This run uses the ASAP7 PDK with modified .lib files. The gates' delay, capacitance and power values were changed, so the results differ from those of the original ASAP7. The other PDK files (.lef, .gds, wire RC) are unchanged.

$ cat config.mk
export PLATFORM = asap7
export DESIGN_NAME = mul4_eval_sequencer
export DESIGN_NICKNAME = d
export VERILOG_FILES = /design/src/rtl/mul4_eval_pkg.sv /design/src/rtl/mul4_vec_lfsr.sv /design/src/rtl/mul4_eval_sequencer.sv
export SDC_FILE = /design/constraint.sdc
export NUM_CORES = 2
export LEC_CHECK = 0
export CELL_PAD_IN_SITES_DETAIL_PLACEMENT = 1
export CELL_PAD_IN_SITES_GLOBAL_PLACEMENT = 2
export CORE_ASPECT_RATIO = 0.75
export CORE_MARGIN = 2
export CORE_UTILIZATION = 40
export CORNER = TC
export DETAILED_ROUTE_END_ITERATION = 6
export DONT_BUFFER_PORTS = 1
export GPL_TIMING_DRIVEN = 0
export PLACE_DENSITY = 0.93
export SLEW_MARGIN = 30
export SYNTH_ARGS = -nofsm -noshare
export SYNTH_HDL_FRONTEND = slang
export SYNTH_SLANG_ARGS = --single-unit
export TC_NLDM_LIB_FILES = /design/modified/asap7sc7p5t_AO_RVT_TT_nldm_211120.lib /design/modified/asap7sc7p5t_INVBUF_RVT_TT_nldm_220122.lib /design/modified/asap7sc7p5t_OA_RVT_TT_nldm_211120.lib /design/modified/asap7sc7p5t_SIMPLE_RVT_TT_nldm_211120.lib /design/modified/asap7sc7p5t_SEQ_RVT_TT_nldm_220123.lib
$ cat constraint.sdc
# times in ps, capacitances in fF
create_clock -name clk -period 2620 [get_ports clk]
set_input_delay 262 -clock clk [delete_from_list [all_inputs] [get_ports clk]]
set_output_delay 262 -clock clk [all_outputs]
set_load 2 [all_outputs]
$ cat src/rtl/mul4_eval_pkg.sv
// Shared types and constants for the mul4 candidate evaluation sequencer.
//   lane_t        : one 16-bit operand/result lane
//   eval_state_e  : sequencer FSM states
//   LFSR_TAPS     : feedback mask for the 64-bit Fibonacci LFSR (taps 64,63,61,60)
//   count_hits    : number of set bits in a 4-lane match vector
package mul4_eval_pkg;

    localparam int unsigned LANE_W = 16;

    typedef logic [LANE_W-1:0] lane_t;

    typedef enum logic [2:0] {
        IDLE,
        APPLY,
        SETTLE,
        COMPARE,
        DONE
    } eval_state_e;

    // Bit positions 63, 62, 60, 59 (taps 64, 63, 61, 60 in 1-based numbering).
    localparam logic [63:0] LFSR_TAPS = 64'hD800_0000_0000_0000;

    function automatic logic [2:0] count_hits(input logic [3:0] m);
        return {2'b00, m[0]} + {2'b00, m[1]} + {2'b00, m[2]} + {2'b00, m[3]};
    endfunction

endpackage

$ cat src/rtl/mul4_vec_lfsr.sv
// 64-bit Fibonacci LFSR producing one packed operand vector per step.
//   clk, rst_n : clock, async active-low reset (state clears to 0)
//   load_i     : load seed_i (DEFAULT_SEED substituted when seed_i is 0)
//   seed_i     : 64-bit seed
//   step_i     : advance one step (shift left, feedback into bit 0)
//   state_o    : current LFSR state
// load_i has priority over step_i.
module mul4_vec_lfsr
    import mul4_eval_pkg::*;
#(
    parameter logic [63:0] DEFAULT_SEED = 64'hACE1_1234_5A5A_0F0F
) (
    input  logic        clk,
    input  logic        rst_n,
    input  logic        load_i,
    input  logic [63:0] seed_i,
    input  logic        step_i,
    output logic [63:0] state_o
);

    logic [63:0] state_q;
    logic [63:0] state_d;

    always_comb begin
        state_d = state_q;
        if (load_i) begin
            // An all-zero state would lock the LFSR, so zero selects the default.
            state_d = (seed_i == '0) ? DEFAULT_SEED : seed_i;
        end else if (step_i) begin
            state_d = {state_q[62:0], ^(state_q & LFSR_TAPS)};
        end
    end

    always_ff @(posedge clk or negedge rst_n) begin
        if (!rst_n) begin
            state_q <= '0;
        end else begin
            state_q <= state_d;
        end
    end

    assign state_o = state_q;

endmodule

$ cat src/rtl/mul4_eval_sequencer.sv
// Sequencer and scorer for one mul4 candidate (combinational 4-lane multiplier).
// Drives LFSR-generated operands for NUM_VECTORS vectors, waits SETTLE_CYCLES
// per vector, then scores y3..y0 against the registered golden product.
//   clk, rst_n        : clock, async active-low reset
//   start_i, seed_i   : start pulse and LFSR seed (accepted in IDLE/DONE only)
//   busy_o, done_o    : run in progress / one-cycle completion pulse
//   a1_o..b0_o        : operand lanes to the candidate
//   y3_i..y0_i        : candidate result lanes
//   word_hits_o       : matching 16-bit result words
//   vec_hits_o        : vectors with all four words matching
module mul4_eval_sequencer
    import mul4_eval_pkg::*;
#(
    parameter int unsigned NUM_VECTORS   = 256,
    parameter int unsigned SETTLE_CYCLES = 2,
    parameter logic [63:0] DEFAULT_SEED  = 64'hACE1_1234_5A5A_0F0F,
    parameter int unsigned HIT_W         = $clog2(4 * NUM_VECTORS + 1)
) (
    input  logic              clk,
    input  logic              rst_n,
    input  logic              start_i,
    input  logic [63:0]       seed_i,
    output logic              busy_o,
    output logic              done_o,
    output logic [LANE_W-1:0] a1_o,
    output logic [LANE_W-1:0] a0_o,
    output logic [LANE_W-1:0] b1_o,
    output logic [LANE_W-1:0] b0_o,
    input  logic [LANE_W-1:0] y3_i,
    input  logic [LANE_W-1:0] y2_i,
    input  logic [LANE_W-1:0] y1_i,
    input  logic [LANE_W-1:0] y0_i,
    output logic [HIT_W-1:0]  word_hits_o,
    output logic [HIT_W-1:0]  vec_hits_o
);

    localparam int unsigned IDX_W = (NUM_VECTORS > 1) ? $clog2(NUM_VECTORS) : 1;
    localparam int unsigned SC_W  = (SETTLE_CYCLES > 1) ? $clog2(SETTLE_CYCLES) : 1;
    localparam logic [IDX_W-1:0] IDX_LAST    = IDX_W'(NUM_VECTORS - 1);
    localparam logic [SC_W-1:0]  SETTLE_LAST =
        SC_W'((SETTLE_CYCLES > 0) ? SETTLE_CYCLES - 1 : 0);

    eval_state_e      state_q, state_d;
    logic [IDX_W-1:0] idx_q, idx_d;
    logic [SC_W-1:0]  settle_q, settle_d;
    logic [63:0]      ops_q, ops_d;
    logic [63:0]      golden_q, golden_d;
    logic [HIT_W-1:0] word_hits_q, word_hits_d;
    logic [HIT_W-1:0] vec_hits_q, vec_hits_d;

    logic             lfsr_load;
    logic             lfsr_step;
    logic [63:0]      lfsr_state;
    logic [3:0]       lane_match;

    mul4_vec_lfsr #(
        .DEFAULT_SEED(DEFAULT_SEED)
    ) u_lfsr (
        .clk    (clk),
        .rst_n  (rst_n),
        .load_i (lfsr_load),
        .seed_i (seed_i),
        .step_i (lfsr_step),
        .state_o(lfsr_state)
    );

    assign lane_match[3] = (y3_i == lane_t'(golden_q[63:48]));
    assign lane_match[2] = (y2_i == lane_t'(golden_q[47:32]));
    assign lane_match[1] = (y1_i == lane_t'(golden_q[31:16]));
    assign lane_match[0] = (y0_i == lane_t'(golden_q[15:0]));

    always_comb begin
        state_d     = state_q;
        idx_d       = idx_q;
        settle_d    = settle_q;
        ops_d       = ops_q;
        golden_d    = golden_q;
        word_hits_d = word_hits_q;
        vec_hits_d  = vec_hits_q;
        lfsr_load   = 1'b0;
        lfsr_step   = 1'b0;

        unique case (state_q)
            IDLE, DONE: begin
                if (start_i) begin
                    lfsr_load   = 1'b1;
                    idx_d       = '0;
                    word_hits_d = '0;
                    vec_hits_d  = '0;
                    state_d     = APPLY;
                end else begin
                    state_d = IDLE;
                end
            end
            APPLY: begin
                // Operands and golden product both come from the same LFSR state,
                // so they stay aligned through SETTLE and COMPARE.
                ops_d    = lfsr_state;
                golden_d = 64'(lfsr_state[63:32]) * 64'(lfsr_state[31:0]);
                settle_d = '0;
                state_d  = (SETTLE_CYCLES == 0) ? COMPARE : SETTLE;
            end
            SETTLE: begin
                if (settle_q == SETTLE_LAST) begin
                    state_d = COMPARE;
                end else begin
                    settle_d = settle_q + SC_W'(1);
                end
            end
            COMPARE: begin
                word_hits_d = word_hits_q + HIT_W'(count_hits(lane_match));
                if (&lane_match) begin
                    vec_hits_d = vec_hits_q + HIT_W'(1);
                end
                lfsr_step = 1'b1;
                idx_d     = idx_q + IDX_W'(1);
                state_d   = (idx_q == IDX_LAST) ? DONE : APPLY;
            end
            default: begin
                state_d = IDLE;
            end
        endcase
    end

    always_ff @(posedge clk or negedge rst_n) begin
        if (!rst_n) begin
            state_q     <= IDLE;
            idx_q       <= '0;
            settle_q    <= '0;
            ops_q       <= '0;
            golden_q    <= '0;
            word_hits_q <= '0;
            vec_hits_q  <= '0;
        end else begin
            state_q     <= state_d;
            idx_q       <= idx_d;
            settle_q    <= settle_d;
            ops_q       <= ops_d;
            golden_q    <= golden_d;
            word_hits_q <= word_hits_d;
            vec_hits_q  <= vec_hits_d;
        end
    end

    assign busy_o      = (state_q == APPLY) || (state_q == SETTLE) || (state_q == COMPARE);
    assign done_o      = (state_q == DONE);
    assign a1_o        = lane_t'(ops_q[63:48]);
    assign a0_o        = lane_t'(ops_q[47:32]);
    assign b1_o        = lane_t'(ops_q[31:16]);
    assign b0_o        = lane_t'(ops_q[15:0]);
    assign word_hits_o = word_hits_q;
    assign vec_hits_o  = vec_hits_q;

endmodule
$ cat asap7_excerpts/config.mk
# Some lines of asap7/config.mk
# A value set with ?= is a default, which the design's own settings replace.
export DONT_USE_CELLS          = *x1p*_ASAP7* *xp*_ASAP7*
export DONT_USE_CELLS          += SDF* ICG*
export IO_PLACER_H             ?= M4
export IO_PLACER_V             ?= M5
export PLACE_DENSITY ?= 0.60
export MIN_ROUTING_LAYER       ?= M2
export MIN_CLK_ROUTING_LAYER   ?= M4
export MAX_ROUTING_LAYER       ?= M7
$ cat asap7_excerpts/tech.lef
# Some lines of asap7/lef/asap7_tech_1x_201209.lef
LAYER M1
  TYPE ROUTING ;
  DIRECTION VERTICAL ;
  PITCH 0.036 ;
  WIDTH 0.018 ;
END M1
LAYER M2
  TYPE ROUTING ;
  DIRECTION HORIZONTAL ;
  WIDTH 0.018 ;
  PITCH 0.045 0.036 ;
END M2
LAYER M3
  TYPE ROUTING ;
  DIRECTION VERTICAL ;
  PITCH 0.036 ;
  WIDTH 0.018 ;
END M3
LAYER M4
  TYPE ROUTING ;
  DIRECTION HORIZONTAL ;
  PITCH 0.048 ;
  WIDTH 0.024 ;
END M4
LAYER M5
  TYPE ROUTING ;
  DIRECTION VERTICAL ;
  PITCH 0.048 ;
  WIDTH 0.024 ;
END M5
LAYER M6
  TYPE ROUTING ;
  DIRECTION HORIZONTAL ;
  PITCH 0.064 ;
  WIDTH 0.032 ;
END M6
LAYER M7
  TYPE ROUTING ;
  DIRECTION VERTICAL ;
  PITCH 0.064 ;
  WIDTH 0.032 ;
  TYPE ROUTING ;
  DIRECTION VERTICAL ;
END M7
# Some lines of asap7/lef/asap7sc7p5t_28_R_1x_220121a.lef
SITE asap7sc7p5t
  CLASS CORE ;
  SIZE 0.054 BY 0.270 ;
END asap7sc7p5t
$ cat asap7_excerpts/setRC.tcl
# Some lines of asap7/setRC.tcl
# Resistance in kohm and capacitance in fF, per um of wire. Final timing uses extracted values instead.
set_layer_rc -layer M2 -resistance 4.62311E-02 -capacitance 1.84542E-01
set_layer_rc -layer M3 -resistance 3.63251E-02 -capacitance 1.53955E-01
set_layer_rc -layer M4 -resistance 2.03083E-02 -capacitance 1.89434E-01
set_layer_rc -layer M5 -resistance 1.93005E-02 -capacitance 1.71593E-01
set_layer_rc -layer M6 -resistance 1.18619E-02 -capacitance 1.76146E-01
set_layer_rc -layer M7 -resistance 1.25311E-02 -capacitance 1.47030E-01
set_wire_rc -signal -resistance 3.23151E-02 -capacitance 1.73323E-01
set_wire_rc -clock -resistance 5.13971E-02 -capacitance 1.44549E-01
$ cat asap7_excerpts/modified/cells.lib
/* modified .lib: these are not the original PDK's values */
/* An excerpt, not the whole library; the values are the modified ones that the flow read. Cells:
   for some kinds of gate, the type with the most total area after synthesis. Some cells of the
   worst setup path after layout are included. Delay tables are given for some arcs of that path,
   cut to the rows and columns near its slews and loads. Where several tables fit an arc's edges,
   the slowest sets its delay; tables that set no delay on this path are left out. The other tables
   are samples, cut to their first index points. All files have the units and conditions of the
   first. Other cells, attributes and tables are omitted. */
/* /design/modified/asap7sc7p5t_AO_RVT_TT_nldm_211120.lib (modified) */
library (asap7sc7p5t_AO_RVT_TT_nldm_211120) {
  delay_model : table_lookup;
  capacitive_load_unit (1,ff);
  leakage_power_unit : "1pW";
  time_unit : "1ps";
  voltage_unit : "1V";
  nom_voltage : 0.7;
  lu_table_template (delay_template_7x7_x1) {
    variable_1 : input_net_transition;
    variable_2 : total_output_net_capacitance;
  }
  cell (AO21x1_ASAP7_75t_R) {
    area : 0.08748;
    leakage_power () {
      value : 111.626;
    }
    pin (Y) {
      direction : output;
      function : "(A1 * A2) + (B)";
    }
    pin (A1) {
      direction : input;
      capacitance : 0.556025;
    }
    pin (A2) {
      direction : input;
      capacitance : 0.57002;
    }
    pin (B) {
      direction : input;
      capacitance : 0.570737;
    }
  }
  cell (AO221x1_ASAP7_75t_R) {
    area : 0.1458;
    pin (Y) {
      direction : output;
      function : "(A1 * A2) + (B1 * B2) + (C)";
      timing () {
        related_pin : "A1";
        timing_sense : positive_unate;
        timing_type : combinational;
        when : "(A2 * !B1 * !B2 * !C)";
        cell_rise (delay_template_7x7_x1) {
          index_1 ("10, 20, 40");
          index_2 ("1.44, 2.88");
          values ( \
            "32.5678, 39.2711", \
            "35.9187, 42.6037", \
            "42.5034, 49.1886" \
          );
        }
      }
    }
    pin (A1) {
      direction : input;
      capacitance : 0.47191;
    }
    pin (A2) {
      direction : input;
      capacitance : 0.437606;
    }
    pin (B1) {
      direction : input;
      capacitance : 0.517836;
    }
    pin (B2) {
      direction : input;
      capacitance : 0.484954;
    }
    pin (C) {
      direction : input;
      capacitance : 0.481658;
    }
  }
}
/* /design/modified/asap7sc7p5t_INVBUF_RVT_TT_nldm_220122.lib (modified) */
library (asap7sc7p5t_INVBUF_RVT_TT_nldm_211120) {
  lu_table_template (delay_template_7x7_x1) {
    variable_1 : input_net_transition;
    variable_2 : total_output_net_capacitance;
  }
  cell (BUFx2_ASAP7_75t_R) {
    area : 0.0729;
    leakage_power () {
      value : 234.653;
    }
    pin (Y) {
      direction : output;
      function : "A";
      timing () {
        related_pin : "A";
        timing_sense : positive_unate;
        timing_type : combinational;
        cell_rise (delay_template_7x7_x1) {
          index_1 ("20, 40, 80");
          index_2 ("5.76, 11.52, 23.04");
          values ( \
            "23.9667, 32.7103, 50.0968", \
            "28.2134, 36.9944, 54.3364", \
            "33.9074, 42.7356, 60.1185" \
          );
        }
      }
    }
    pin (A) {
      direction : input;
      capacitance : 0.512908;
    }
  }
  cell (INVx1_ASAP7_75t_R) {
    area : 0.04374;
    leakage_power () {
      value : 47.5777;
    }
    pin (Y) {
      direction : output;
      function : "!A";
      timing () {
        related_pin : "A";
        timing_sense : negative_unate;
        timing_type : combinational;
        cell_rise (delay_template_7x7_x1) {
          index_1 ("5, 10, 20");
          index_2 ("0.72, 1.44, 2.88");
          values ( \
            "4.835, 6.88887, 10.9028", \
            "6.08955, 8.13113, 12.119", \
            "8.11524, 10.688, 14.8152" \
          );
        }
      }
    }
    pin (A) {
      direction : input;
      capacitance : 0.725316;
    }
  }
}
/* /design/modified/asap7sc7p5t_OA_RVT_TT_nldm_211120.lib (modified) */
library (asap7sc7p5t_OA_RVT_TT_nldm_211120) {
  lu_table_template (delay_template_7x7_x1) {
    variable_1 : input_net_transition;
    variable_2 : total_output_net_capacitance;
  }
  cell (OA211x2_ASAP7_75t_R) {
    area : 0.11664;
    pin (Y) {
      direction : output;
      function : "(A1 * B * C) + (A2 * B * C)";
      timing () {
        related_pin : "B";
        timing_sense : positive_unate;
        timing_type : combinational;
        when : "(A1 * !A2 * C)";
        cell_rise (delay_template_7x7_x1) {
          index_1 ("10, 20");
          index_2 ("2.88, 5.76");
          values ( \
            "26.1643, 31.7714", \
            "28.1, 33.7017" \
          );
        }
      }
    }
    pin (A1) {
      direction : input;
      capacitance : 0.605234;
    }
    pin (A2) {
      direction : input;
      capacitance : 0.640966;
    }
    pin (B) {
      direction : input;
      capacitance : 0.488327;
    }
    pin (C) {
      direction : input;
      capacitance : 0.501523;
    }
  }
  cell (OA21x2_ASAP7_75t_R) {
    area : 0.10206;
    leakage_power () {
      value : 222.278;
    }
    pin (Y) {
      direction : output;
      function : "(A1 * B) + (A2 * B)";
    }
    pin (A1) {
      direction : input;
      capacitance : 0.687808;
    }
    pin (A2) {
      direction : input;
      capacitance : 0.725265;
    }
    pin (B) {
      direction : input;
      capacitance : 0.710091;
    }
  }
}
/* /design/modified/asap7sc7p5t_SIMPLE_RVT_TT_nldm_211120.lib (modified) */
library (asap7sc7p5t_SIMPLE_RVT_TT_nldm_211120) {
  lu_table_template (delay_template_7x7_x1) {
    variable_1 : input_net_transition;
    variable_2 : total_output_net_capacitance;
  }
  power_lut_template (power_template_7x7_x1) {
    variable_1 : input_transition_time;
    variable_2 : total_output_net_capacitance;
  }
  cell (AND2x2_ASAP7_75t_R) {
    area : 0.08748;
    leakage_power () {
      value : 211.198;
    }
    pin (Y) {
      direction : output;
      function : "(A * B)";
    }
    pin (A) {
      direction : input;
      capacitance : 0.497826;
    }
    pin (B) {
      direction : input;
      capacitance : 0.542112;
    }
  }
  cell (AND3x1_ASAP7_75t_R) {
    area : 0.08748;
    pin (Y) {
      direction : output;
      function : "(A * B * C)";
      timing () {
        related_pin : "B";
        timing_sense : positive_unate;
        timing_type : combinational;
        cell_fall (delay_template_7x7_x1) {
          index_1 ("5, 10, 20");
          index_2 ("0.72, 1.44");
          values ( \
            "12.924, 15.2942", \
            "14.5605, 16.9405", \
            "17.5849, 19.9703" \
          );
        }
      }
    }
    pin (A) {
      direction : input;
      capacitance : 0.607448;
    }
    pin (B) {
      direction : input;
      capacitance : 0.569605;
    }
    pin (C) {
      direction : input;
      capacitance : 0.568859;
    }
  }
  cell (FAx1_ASAP7_75t_R) {
    area : 0.20412;
    leakage_power () {
      value : 415.89;
    }
    pin (CON) {
      direction : output;
      function : "(!A * !B) + (!A * !CI) + (!B * !CI)";
      internal_power () {
        related_pin : "CI";
        when : "(!A * B)";
        rise_power (power_template_7x7_x1) {
          index_1 ("5, 10, 20");
          index_2 ("0.72, 1.44, 2.88");
          values ( \
            "0.303349, 0.304527, 0.305643", \
            "0.301203, 0.30224, 0.303612", \
            "0.294656, 0.297801, 0.299746" \
          );
        }
      }
    }
    pin (SN) {
      direction : output;
      function : "(A * B * !CI) + (A * !B * CI) + (!A * B * CI) + (!A * !B * !CI)";
    }
    pin (A) {
      direction : input;
      capacitance : 1.97312;
    }
    pin (B) {
      direction : input;
      capacitance : 2.15645;
    }
    pin (CI) {
      direction : input;
      capacitance : 1.61402;
    }
  }
  cell (MAJx2_ASAP7_75t_R) {
    area : 0.13122;
    pin (Y) {
      direction : output;
      function : "(A * B) + (A * C) + (B * C)";
      timing () {
        related_pin : "C";
        timing_sense : positive_unate;
        timing_type : combinational;
        when : "(!A * B)";
        cell_fall (delay_template_7x7_x1) {
          index_1 ("5, 10, 20");
          index_2 ("1.44, 2.88");
          values ( \
            "26.2895, 29.7344", \
            "27.8656, 31.3146", \
            "30.6579, 34.1078" \
          );
        }
      }
    }
    pin (A) {
      direction : input;
      capacitance : 0.645427;
    }
    pin (B) {
      direction : input;
      capacitance : 1.21793;
    }
    pin (C) {
      direction : input;
      capacitance : 1.03573;
    }
  }
  cell (NAND2x1_ASAP7_75t_R) {
    area : 0.08748;
    leakage_power () {
      value : 129.554;
    }
    pin (Y) {
      direction : output;
      function : "(!A) + (!B)";
      timing () {
        related_pin : "A";
        timing_sense : negative_unate;
        timing_type : combinational;
        cell_rise (delay_template_7x7_x1) {
          index_1 ("5, 10");
          index_2 ("0.72, 1.44");
          values ( \
            "9.13185, 11.7403", \
            "10.6414, 13.3355" \
          );
        }
      }
    }
    pin (A) {
      direction : input;
      capacitance : 0.940674;
    }
    pin (B) {
      direction : input;
      capacitance : 0.940814;
    }
  }
  cell (NOR2x1_ASAP7_75t_R) {
    area : 0.08748;
    leakage_power () {
      value : 130.48;
    }
    pin (Y) {
      direction : output;
      function : "(!A * !B)";
      timing () {
        related_pin : "B";
        timing_sense : negative_unate;
        timing_type : combinational;
        cell_rise (delay_template_7x7_x1) {
          index_1 ("5, 10");
          index_2 ("0.72, 1.44, 2.88");
          values ( \
            "8.87752, 12.0559, 18.2171", \
            "10.4905, 13.7478, 19.8422" \
          );
        }
      }
      internal_power () {
        related_pin : "B";
        rise_power (power_template_7x7_x1) {
          index_1 ("5, 10");
          index_2 ("0.72, 1.44, 2.88");
          values ( \
            "0.317033, 0.323246, 0.327711", \
            "0.306981, 0.316542, 0.319194" \
          );
        }
      }
    }
    pin (A) {
      direction : input;
      capacitance : 1.01137;
    }
    pin (B) {
      direction : input;
      capacitance : 1.02735;
    }
  }
  cell (OR2x2_ASAP7_75t_R) {
    area : 0.08748;
    leakage_power () {
      value : 177.219;
    }
    pin (Y) {
      direction : output;
      function : "(A) + (B)";
      timing () {
        related_pin : "B";
        timing_sense : positive_unate;
        timing_type : combinational;
        cell_fall (delay_template_7x7_x1) {
          index_1 ("40, 80, 160");
          index_2 ("1.44, 2.88");
          values ( \
            "31.9355, 35.2722", \
            "39.9888, 43.4746", \
            "50.9792, 54.7561" \
          );
        }
      }
    }
    pin (A) {
      direction : input;
      capacitance : 0.562456;
    }
    pin (B) {
      direction : input;
      capacitance : 0.578048;
    }
  }
  cell (TIEHIx1_ASAP7_75t_R) {
    area : 0.04374;
    leakage_power () {
      value : 1.61337;
    }
    pin (H) {
      direction : output;
      function : "1";
    }
  }
  cell (XNOR2x2_ASAP7_75t_R) {
    area : 0.16038;
    leakage_power () {
      value : 316.96;
    }
    pin (Y) {
      direction : output;
      function : "(A * B) + (!A * !B)";
    }
    pin (A) {
      direction : input;
      capacitance : 0.914296;
    }
    pin (B) {
      direction : input;
      capacitance : 0.883927;
    }
  }
  cell (XOR2x1_ASAP7_75t_R) {
    area : 0.17496;
    pin (Y) {
      direction : output;
      function : "(A * !B) + (!A * B)";
      timing () {
        related_pin : "B";
        timing_sense : positive_unate;
        timing_type : combinational;
        when : "!A";
        cell_rise (delay_template_7x7_x1) {
          index_1 ("5, 10, 20");
          index_2 ("1.44, 2.88");
          values ( \
            "19.5664, 24.6646", \
            "20.9505, 26.151", \
            "23.4648, 28.7519" \
          );
        }
      }
    }
    pin (A) {
      direction : input;
      capacitance : 1.42786;
    }
    pin (B) {
      direction : input;
      capacitance : 1.43123;
    }
  }
}
/* /design/modified/asap7sc7p5t_SEQ_RVT_TT_nldm_220123.lib (modified) */
library (asap7sc7p5t_SEQ_RVT_TT_nldm_220123) {
  lu_table_template (delay_template_7x7) {
    variable_1 : input_net_transition;
    variable_2 : total_output_net_capacitance;
  }
  power_lut_template (passive_power_template_7x1) {
    variable_1 : input_transition_time;
  }
  cell (DFFASRHQNx1_ASAP7_75t_R) {
    area : 0.37908;
    leakage_power () {
      value : 386.664;
    }
    pin (QN) {
      direction : output;
      function : "IQN";
      timing () {
        related_pin : "CLK";
        timing_sense : non_unate;
        timing_type : rising_edge;
        cell_rise (delay_template_7x7) {
          index_1 ("10, 20, 40");
          index_2 ("0.72, 1.44, 2.88, 5.76");
          values ( \
            "43.4688, 47.7204, 54.7189, 66.2875", \
            "46.2202, 50.486, 57.477, 69.0415", \
            "50.7951, 55.0478, 62.0478, 73.6156" \
          );
        }
      }
    }
    pin (CLK) {
      direction : input;
      capacitance : 0.601769;
      internal_power () {
        when : "(!D * !RESETN * !SETN * !QN)";
        rise_power (passive_power_template_7x1) {
          index_1 ("5, 10");
          values ( \
            "0.365809, 0.361828" \
          );
        }
      }
    }
    pin (D) {
      direction : input;
      capacitance : 0.730183;
    }
    pin (RESETN) {
      direction : input;
      capacitance : 0.961727;
    }
    pin (SETN) {
      direction : input;
      capacitance : 1.40329;
    }
    ff (IQN,IQNN) {
      clear : "!SETN";
      clocked_on : "CLK";
      next_state : "!D";
      preset : "!RESETN";
    }
  }
}
Results with the modified .lib:
== Cells and area after synthesis, for the excerpt's cell types ==
Instances and area
  FAx1: count 888, total area 181.259 µm²
  NOR2x1: count 1098, total area 96.053 µm²
  DFFASRHQNx1: count 226, total area 85.672 µm²
  INVx1: count 1756, total area 76.807 µm²
  XNOR2x2: count 199, total area 31.916 µm²
  BUFx2: count 336, total area 24.494 µm²
  OA21x2: count 238, total area 24.290 µm²
  NAND2x1: count 206, total area 18.021 µm²
  AO21x1: count 120, total area 10.498 µm²
  OR2x2: count 119, total area 10.410 µm²
  MAJx2: count 65, total area 8.529 µm²
  OA211x2: count 62, total area 7.232 µm²
  AND2x2: count 69, total area 6.036 µm²
  AO221x1: count 26, total area 3.791 µm²
  AND3x1: count 32, total area 2.799 µm²
  XOR2x1: count 1, total area 0.175 µm²
  TIEHIx1: count 1, total area 0.044 µm²
  other types (25): count 433, total area 54.821 µm²
  total: count 5875, total area 642.847 µm²

== Cell delays on the worst setup path of the routed design ==
Extracted parasitics: loads include the wires, and delays are computed at the effective capacitance, not at the whole load.
Start of the path
  path kind: register to register
  launch clock arrival: 64.9 ps
Arc by arc
  DFFASRHQNx1: pins CLK->QN, transitions rise->rise, input wire delay 0.0 ps, input slew 13.0 ps, fanout 2, output load 1.71 fF, arc delay 49.8 ps, output arrival 114.7 ps
  BUFx2: pins A->Y, transitions rise->rise, input wire delay 0.1 ps, input slew 23.8 ps, fanout 10, output load 16.40 fF, arc delay 38.5 ps, output arrival 153.3 ps
  BUFx2: pins A->Y, transitions rise->rise, input wire delay 1.0 ps, input slew 62.5 ps, fanout 10, output load 13.33 fF, arc delay 40.8 ps, output arrival 195.2 ps
  BUFx2: pins A->Y, transitions rise->rise, input wire delay 1.5 ps, input slew 51.7 ps, fanout 10, output load 12.25 fF, arc delay 37.9 ps, output arrival 234.6 ps
  BUFx2: pins A->Y, transitions rise->rise, input wire delay 1.2 ps, input slew 47.5 ps, fanout 10, output load 17.02 fF, arc delay 44.2 ps, output arrival 279.9 ps
  BUFx2: pins A->Y, transitions rise->rise, input wire delay 5.3 ps, input slew 65.9 ps, fanout 10, output load 15.59 fF, arc delay 42.0 ps, output arrival 327.3 ps
  NOR2x1: pins B->Y, transitions rise->fall, input wire delay 0.9 ps, input slew 61.4 ps, fanout 1, output load 1.66 fF, arc delay 26.1 ps, output arrival 354.2 ps
  FAx1: pins CI->CON, transitions fall->rise, input wire delay 0.1 ps, input slew 27.9 ps, fanout 5, output load 6.59 fF, arc delay 69.2 ps, output arrival 423.6 ps
  FAx1: pins CON->SN, transitions rise->fall, input wire delay 0.0 ps, input slew 130.6 ps, fanout 3, output load 2.54 fF, arc delay 45.0 ps, output arrival 468.6 ps
  XNOR2x2: pins B->Y, transitions fall->fall, input wire delay 0.4 ps, input slew 76.2 ps, fanout 2, output load 2.28 fF, arc delay 40.1 ps, output arrival 509.0 ps
  XOR2x2: pins B->Y, transitions fall->rise, input wire delay 0.1 ps, input slew 15.2 ps, fanout 1, output load 3.07 fF, arc delay 37.2 ps, output arrival 546.3 ps
  FAx1: pins A->SN, transitions rise->fall, input wire delay 0.7 ps, input slew 19.3 ps, fanout 1, output load 0.78 fF, arc delay 41.8 ps, output arrival 588.8 ps
  [7 not listed]
  FAx1: pins A->SN, transitions rise->fall, input wire delay 0.1 ps, input slew 24.3 ps, fanout 3, output load 2.93 fF, arc delay 82.0 ps, output arrival 887.2 ps
  OR2x2: pins B->Y, transitions fall->fall, input wire delay 0.1 ps, input slew 86.5 ps, fanout 1, output load 1.17 fF, arc delay 40.2 ps, output arrival 927.6 ps
  MAJx2: pins C->Y, transitions fall->fall, input wire delay 0.1 ps, input slew 12.3 ps, fanout 2, output load 1.94 fF, arc delay 29.6 ps, output arrival 957.3 ps
  MAJx2: pins C->Y, transitions fall->fall, input wire delay 0.1 ps, input slew 16.1 ps, fanout 1, output load 1.12 fF, arc delay 28.8 ps, output arrival 986.2 ps
  MAJx2: pins C->Y, transitions fall->fall, input wire delay 0.1 ps, input slew 12.7 ps, fanout 3, output load 2.60 fF, arc delay 31.2 ps, output arrival 1017.5 ps
  AND3x1: pins B->Y, transitions fall->fall, input wire delay 0.3 ps, input slew 18.4 ps, fanout 1, output load 1.13 fF, arc delay 18.4 ps, output arrival 1036.3 ps
  NOR2x1: pins B->Y, transitions fall->rise, input wire delay 0.1 ps, input slew 9.9 ps, fanout 2, output load 1.40 fF, arc delay 13.5 ps, output arrival 1049.9 ps
  OA211x2: pins B->Y, transitions rise->rise, input wire delay 0.1 ps, input slew 18.2 ps, fanout 4, output load 3.89 fF, arc delay 29.3 ps, output arrival 1079.3 ps
  AO221x1: pins A1->Y, transitions rise->rise, input wire delay 0.9 ps, input slew 21.5 ps, fanout 3, output load 2.68 fF, arc delay 42.0 ps, output arrival 1122.2 ps
  AO21x1: pins A1->Y, transitions rise->rise, input wire delay 0.3 ps, input slew 31.6 ps, fanout 1, output load 1.53 fF, arc delay 26.5 ps, output arrival 1149.1 ps
  XOR2x1: pins B->Y, transitions rise->rise, input wire delay 0.1 ps, input slew 19.0 ps, fanout 1, output load 1.48 fF, arc delay 23.3 ps, output arrival 1172.5 ps
  AO21x1: pins A2->Y, transitions rise->rise, input wire delay 0.3 ps, input slew 19.6 ps, fanout 1, output load 0.81 fF, arc delay 22.3 ps, output arrival 1195.1 ps
End of the path
  arrival: 1195.2 ps
  data required time: 2667.2 ps
  slack: 1472.0 ps

Results with the modified .lib:
==> tab_implementation.tex <==
\begin{tabular}{lr}
\hline
Metric & Value \\
\hline
\multicolumn{2}{l}{\textbf{Clock tree}} \\
\quad Post-CTS setup buffer count & 0 \\
\quad \# clock sinks & roughly 230 \\
\quad Bufs on Longest Clock Path & 3 \\
\quad Clock buffers created by TritonCTS & 16 \\
\quad Cts hold-fix bufs & 0 \\
\quad Root Buffer & BUFx16f \\
\quad Latest clock arrival within the worst-skew pair & 66 ps \\
\quad Count of H-tree levels built during CTS & 1 \\
\quad Number of instances resized during post-cts repair & 0 \\
\quad Clock slew at the register clock pins of the worst setup and hold paths & 13 ps \\
\quad CTS tree & built \\
\multicolumn{2}{l}{\textbf{Yosys}} \\
\quad Synth async-reset ratio & between 90\% and 100\% \\
\quad Area of the mapped netlist & 643 sq um \\
\quad Number of register bits inferred by synthesis & 226 \\
\quad Post-Syn Area per Cell & 0.109 sq um \\
\quad Sequential area share after synthesis & between 10\% and 20\% \\
\quad Post-synth top flop & DFFASRHQNx1 \\
\quad Number of instances in the synthesized netlist & 5,875 \\
\quad Yosys warns & 1 \\
\quad Post-synthesis cell type count & 42 \\
\multicolumn{2}{l}{\textbf{Worst setup path}} \\
\quad Max incr delay on CP & around 110 ps \\
\quad Startpoint of the worst-slack reg-to-reg timing path & u\_lfsr.state\_o[62] \\
\quad Reg2Reg Capture Point & golden\_q[57] \\
\quad Setup CP Type & reg2reg \\
\quad Worst Setup Start Kind & register \\
\quad Master of the slowest instance on the critical path & FAx1 \\
\quad Data required time of the critical path & roughly 2700 ps \\
\quad Endpoint type of the worst setup path & register \\
\quad Crit-path max FO & 10 \\
\quad Reg2reg setup slack & 1472 ps \\
\quad Data arrival time of the worst path & 1195 ps \\
\quad Buffering stage count on the worst path with inverters included & 9 \\
\quad Kind of cell adding the most delay to the critical path & adder cells \\
\quad Most Frequent Cell on Critical Path & FAx1 \\
\quad Reg2reg path depth & 29 \\
\quad CP startpoint & u\_lfsr.state\_o[62] \\
\multicolumn{2}{l}{\textbf{Timing}} \\
\quad Endpoints failing hold & 0 \\
\quad Worst Clk Skew & 6.63 ps \\
\quad Worst slew pin tran & 252 ps \\
\quad Setup Total Neg Slack & 0 ps \\
\quad Peak Freq & about 870 MHz \\
\quad Worst slew slack as a fraction of its limit & around a fifth \\
\quad Final-report max-slew violation count & 0 \\
\quad Final setup fails & 0 \\
\quad Post-layout minimum cycle time & 1148 ps \\
\quad Setup repair after global routing missed its margin & no \\
\quad Share of the clock period used by the worst path & 43.8\% \\
\multicolumn{2}{l}{\textbf{Flow run}} \\
\quad Reported max-cap violation count & 0 \\
\multicolumn{2}{l}{\textbf{Global routing}} \\
\quad First-pass GRT wire length & 29,700 um \\
\quad Number of global-route vias before repair & 45,200 \\
\quad Grt M2 use & 28.7\% \\
\quad Leftover overflow at the end of global routing & 0 \\
\quad Maximum number of pins on one net before global-route repair & 157 \\
\quad Global-route layer with the greatest usage & M2 \\
\quad M4 Use GR & between 10\% and 20\% \\
\quad M3 track demand over resource & 22.0\% \\
\quad Total global-route track usage & 12.7\% \\
\multicolumn{2}{l}{\textbf{Layout}} \\
\quad Layout overhead on the synthesized area & 4.67\% \\
\quad Total number of nets in the final design & 7,141 \\
\quad Antenna fix cells & 0 \\
\quad Fraction of layout instances using a drive strength above 1 & a little over a fifth \\
\multicolumn{2}{l}{\textbf{Drt}} \\
\quad Violation count after the first detailed-routing iteration & about 1,100 \\
\quad Drt first pass iters & 4 \\
\quad Average via count per standard cell & 7.40 \\
\quad Avg WL per Cell & 3.21 um \\
\quad \# DRC & 0 \\
\quad Vias after detailed routing & 47,700 \\
\quad Sum of routed wire length over all layers & about 21,000 um \\
\quad Antenna Violating Nets Remaining & 0 \\
\multicolumn{2}{l}{\textbf{Status}} \\
\quad Outcome & complete, no violations \\
\multicolumn{2}{l}{\textbf{Floorplanning}} \\
\quad Area of the die & 0.00195 sq mm \\
\quad Initial core utilization & 40.6\% \\
\quad Std-Cell Rows & approximately 130 \\
\quad Die height & 38.7 um \\
\quad I/O pin cnt & 219 \\
\quad Core outline area & 0.00159 sq mm \\
\quad Width of the die & 50.3 um \\
\multicolumn{2}{l}{\textbf{Hold path}} \\
\quad Worst hold-check path type & reg2reg \\
\quad Hold Crit Endpoint & golden\_q[0] \\
\quad Hold Path Stages & 1 \\
\quad Launch instance of the worst min-delay path & golden\_q[0] \\
\multicolumn{2}{l}{\textbf{Placed design}} \\
\quad Routability congestion estimate & 0.652 \\
\quad Port-buffer cells & 0 \\
\quad Post-DP HPWL & about 18,000 um \\
\hline
\end{tabular}
-- through the flow --
step	setup WS, ps	hold WS (ps)	cell area (sq um)	instances	utilization [%]
final	1472	51.1	673	6450	42.5
after global routing	1420	54.0	673	6450	42.5
after CTS	1471	51.9	672	6448	42.4
after detailed placement	1475	51.5	663	6420	41.8
after global placement	1487	51.6	662	6418	41.8
after floorplan	1650	47.2	653	6100	-
-- synth_stat cells (2+ instances only) --
| cell type | number | share of area [%] |
|---|---|---|
| INVx1 | 1756 | 12 |
| NOR2x1 | 1098 | 15 |
| FAx1 | 888 | 28 |
| BUFx2 | 336 | 3.8 |
| OA21x2 | 238 | 3.8 |
| DFFASRHQNx1 | 226 | 13 |
| NAND2x1 | 206 | 2.8 |
| XNOR2x2 | 199 | 5.0 |
| XOR2x2 | 154 | 3.8 |
| AO21x1 | 120 | 1.6 |
| OR2x2 | 119 | 1.6 |
| OR3x1 | 108 | 1.5 |
| AND2x2 | 69 | 0.94 |
| MAJx2 | 65 | 1.3 |
| OA211x2 | 62 | 1.1 |
| OR4x1 | 41 | 0.65 |
| AND3x1 | 32 | 0.44 |
| AOI21x1 | 32 | 0.58 |
| OAI21x1 | 29 | 0.53 |
| AO221x1 | 26 | 0.59 |
| AND4x1 | 16 | 0.25 |
| OR5x1 | 9 | 0.16 |
| XNOR2x1 | 8 | 0.22 |
| AO22x1 | 5 | 0.10 |
| AO32x1 | 4 | 0.073 |
| NOR3x1 | 4 | 0.10 |
| AOI211x1 | 3 | 0.082 |
| OA22x2 | 3 | 0.068 |
| OAI22x1 | 3 | 0.068 |
| AND5x1 | 2 | 0.036 |
| NAND3x1 | 2 | 0.050 |
| OA222x2 | 2 | 0.054 |
-- layout make-up --
class	instances	area, sq um
sequential	226	85.7
buffer	338	24.8
tap	318	9.27
timing repair buffer	4	1.75
inverter	1756	76.8
tie	226	9.89
clock inverter	9	1.55
clock buffer	19	7.61
fill	10800	912
multi-input combinational	3554	456
-- cell families after synthesis --
| family | after synthesis | synth area share, % |
|---|---|---|
| adder cells (fa/ha/maj) | 953 | 29.5 |
| buffers and inverters | 2094 | 15.8 |
| flip-flops | 226 | 13.3 |
| AO/OA/AOI/OAI | 532 | 8.81 |
| XOR/XNOR | 362 | 9.05 |
| other | 1 | 0.00680 |
| AND/OR/NAND/NOR | 1707 | 23.5 |
-- flip-flops by register name (all words and copies together), names as in the netlist --
name,cells
vec_hits_o,11
golden_q,64
state_q,3
ops_q,64
u_lfsr.state_o,64
settle_q,1
word_hits_o,11
idx_q,8
-- layout by cell type, fill, tap and decap left out, types with 69 or more instances in the layout --
cell and instances:
AND2x2 69, OR3x1 108, NOR2x1 1098, OR2x2 119, TIEHIx1 226, XOR2x2 154
AO21x1 120, INVx1 1756, XNOR2x2 199, BUFx2 336, NAND2x1 206, OA21x2 238
FAx1 888, DFFASRHQNx1 226
-- worst max path at each step --
stage                   end  depth (start not counted)  slack, ps
2_1_floorplan  golden_q[61]                         30       1650
3_3_place_gp   golden_q[57]                         29       1487
3_5_place_dp   golden_q[57]                         29       1475
4_1_cts        golden_q[57]                         29       1471
5_1_grt        golden_q[57]                         29       1420
6_report       golden_q[57]                         29       1472
-- layer usage --
metal / share of wire, % / up-vias / wire length, um
M1: - / 15100 / -
M2: 32 / 27800 / 6690
M3: 42 / 4357 / 8600
M4: 23 / 426 / 4770
M5: 2.4 / 57 / 504
M6: 0.54 / 0 / 112
M7: 0 / - / 0
Power is left out: the tool's default activity adds up to more than one toggle a clock period on the data nets, which glitch-free logic cannot reach.
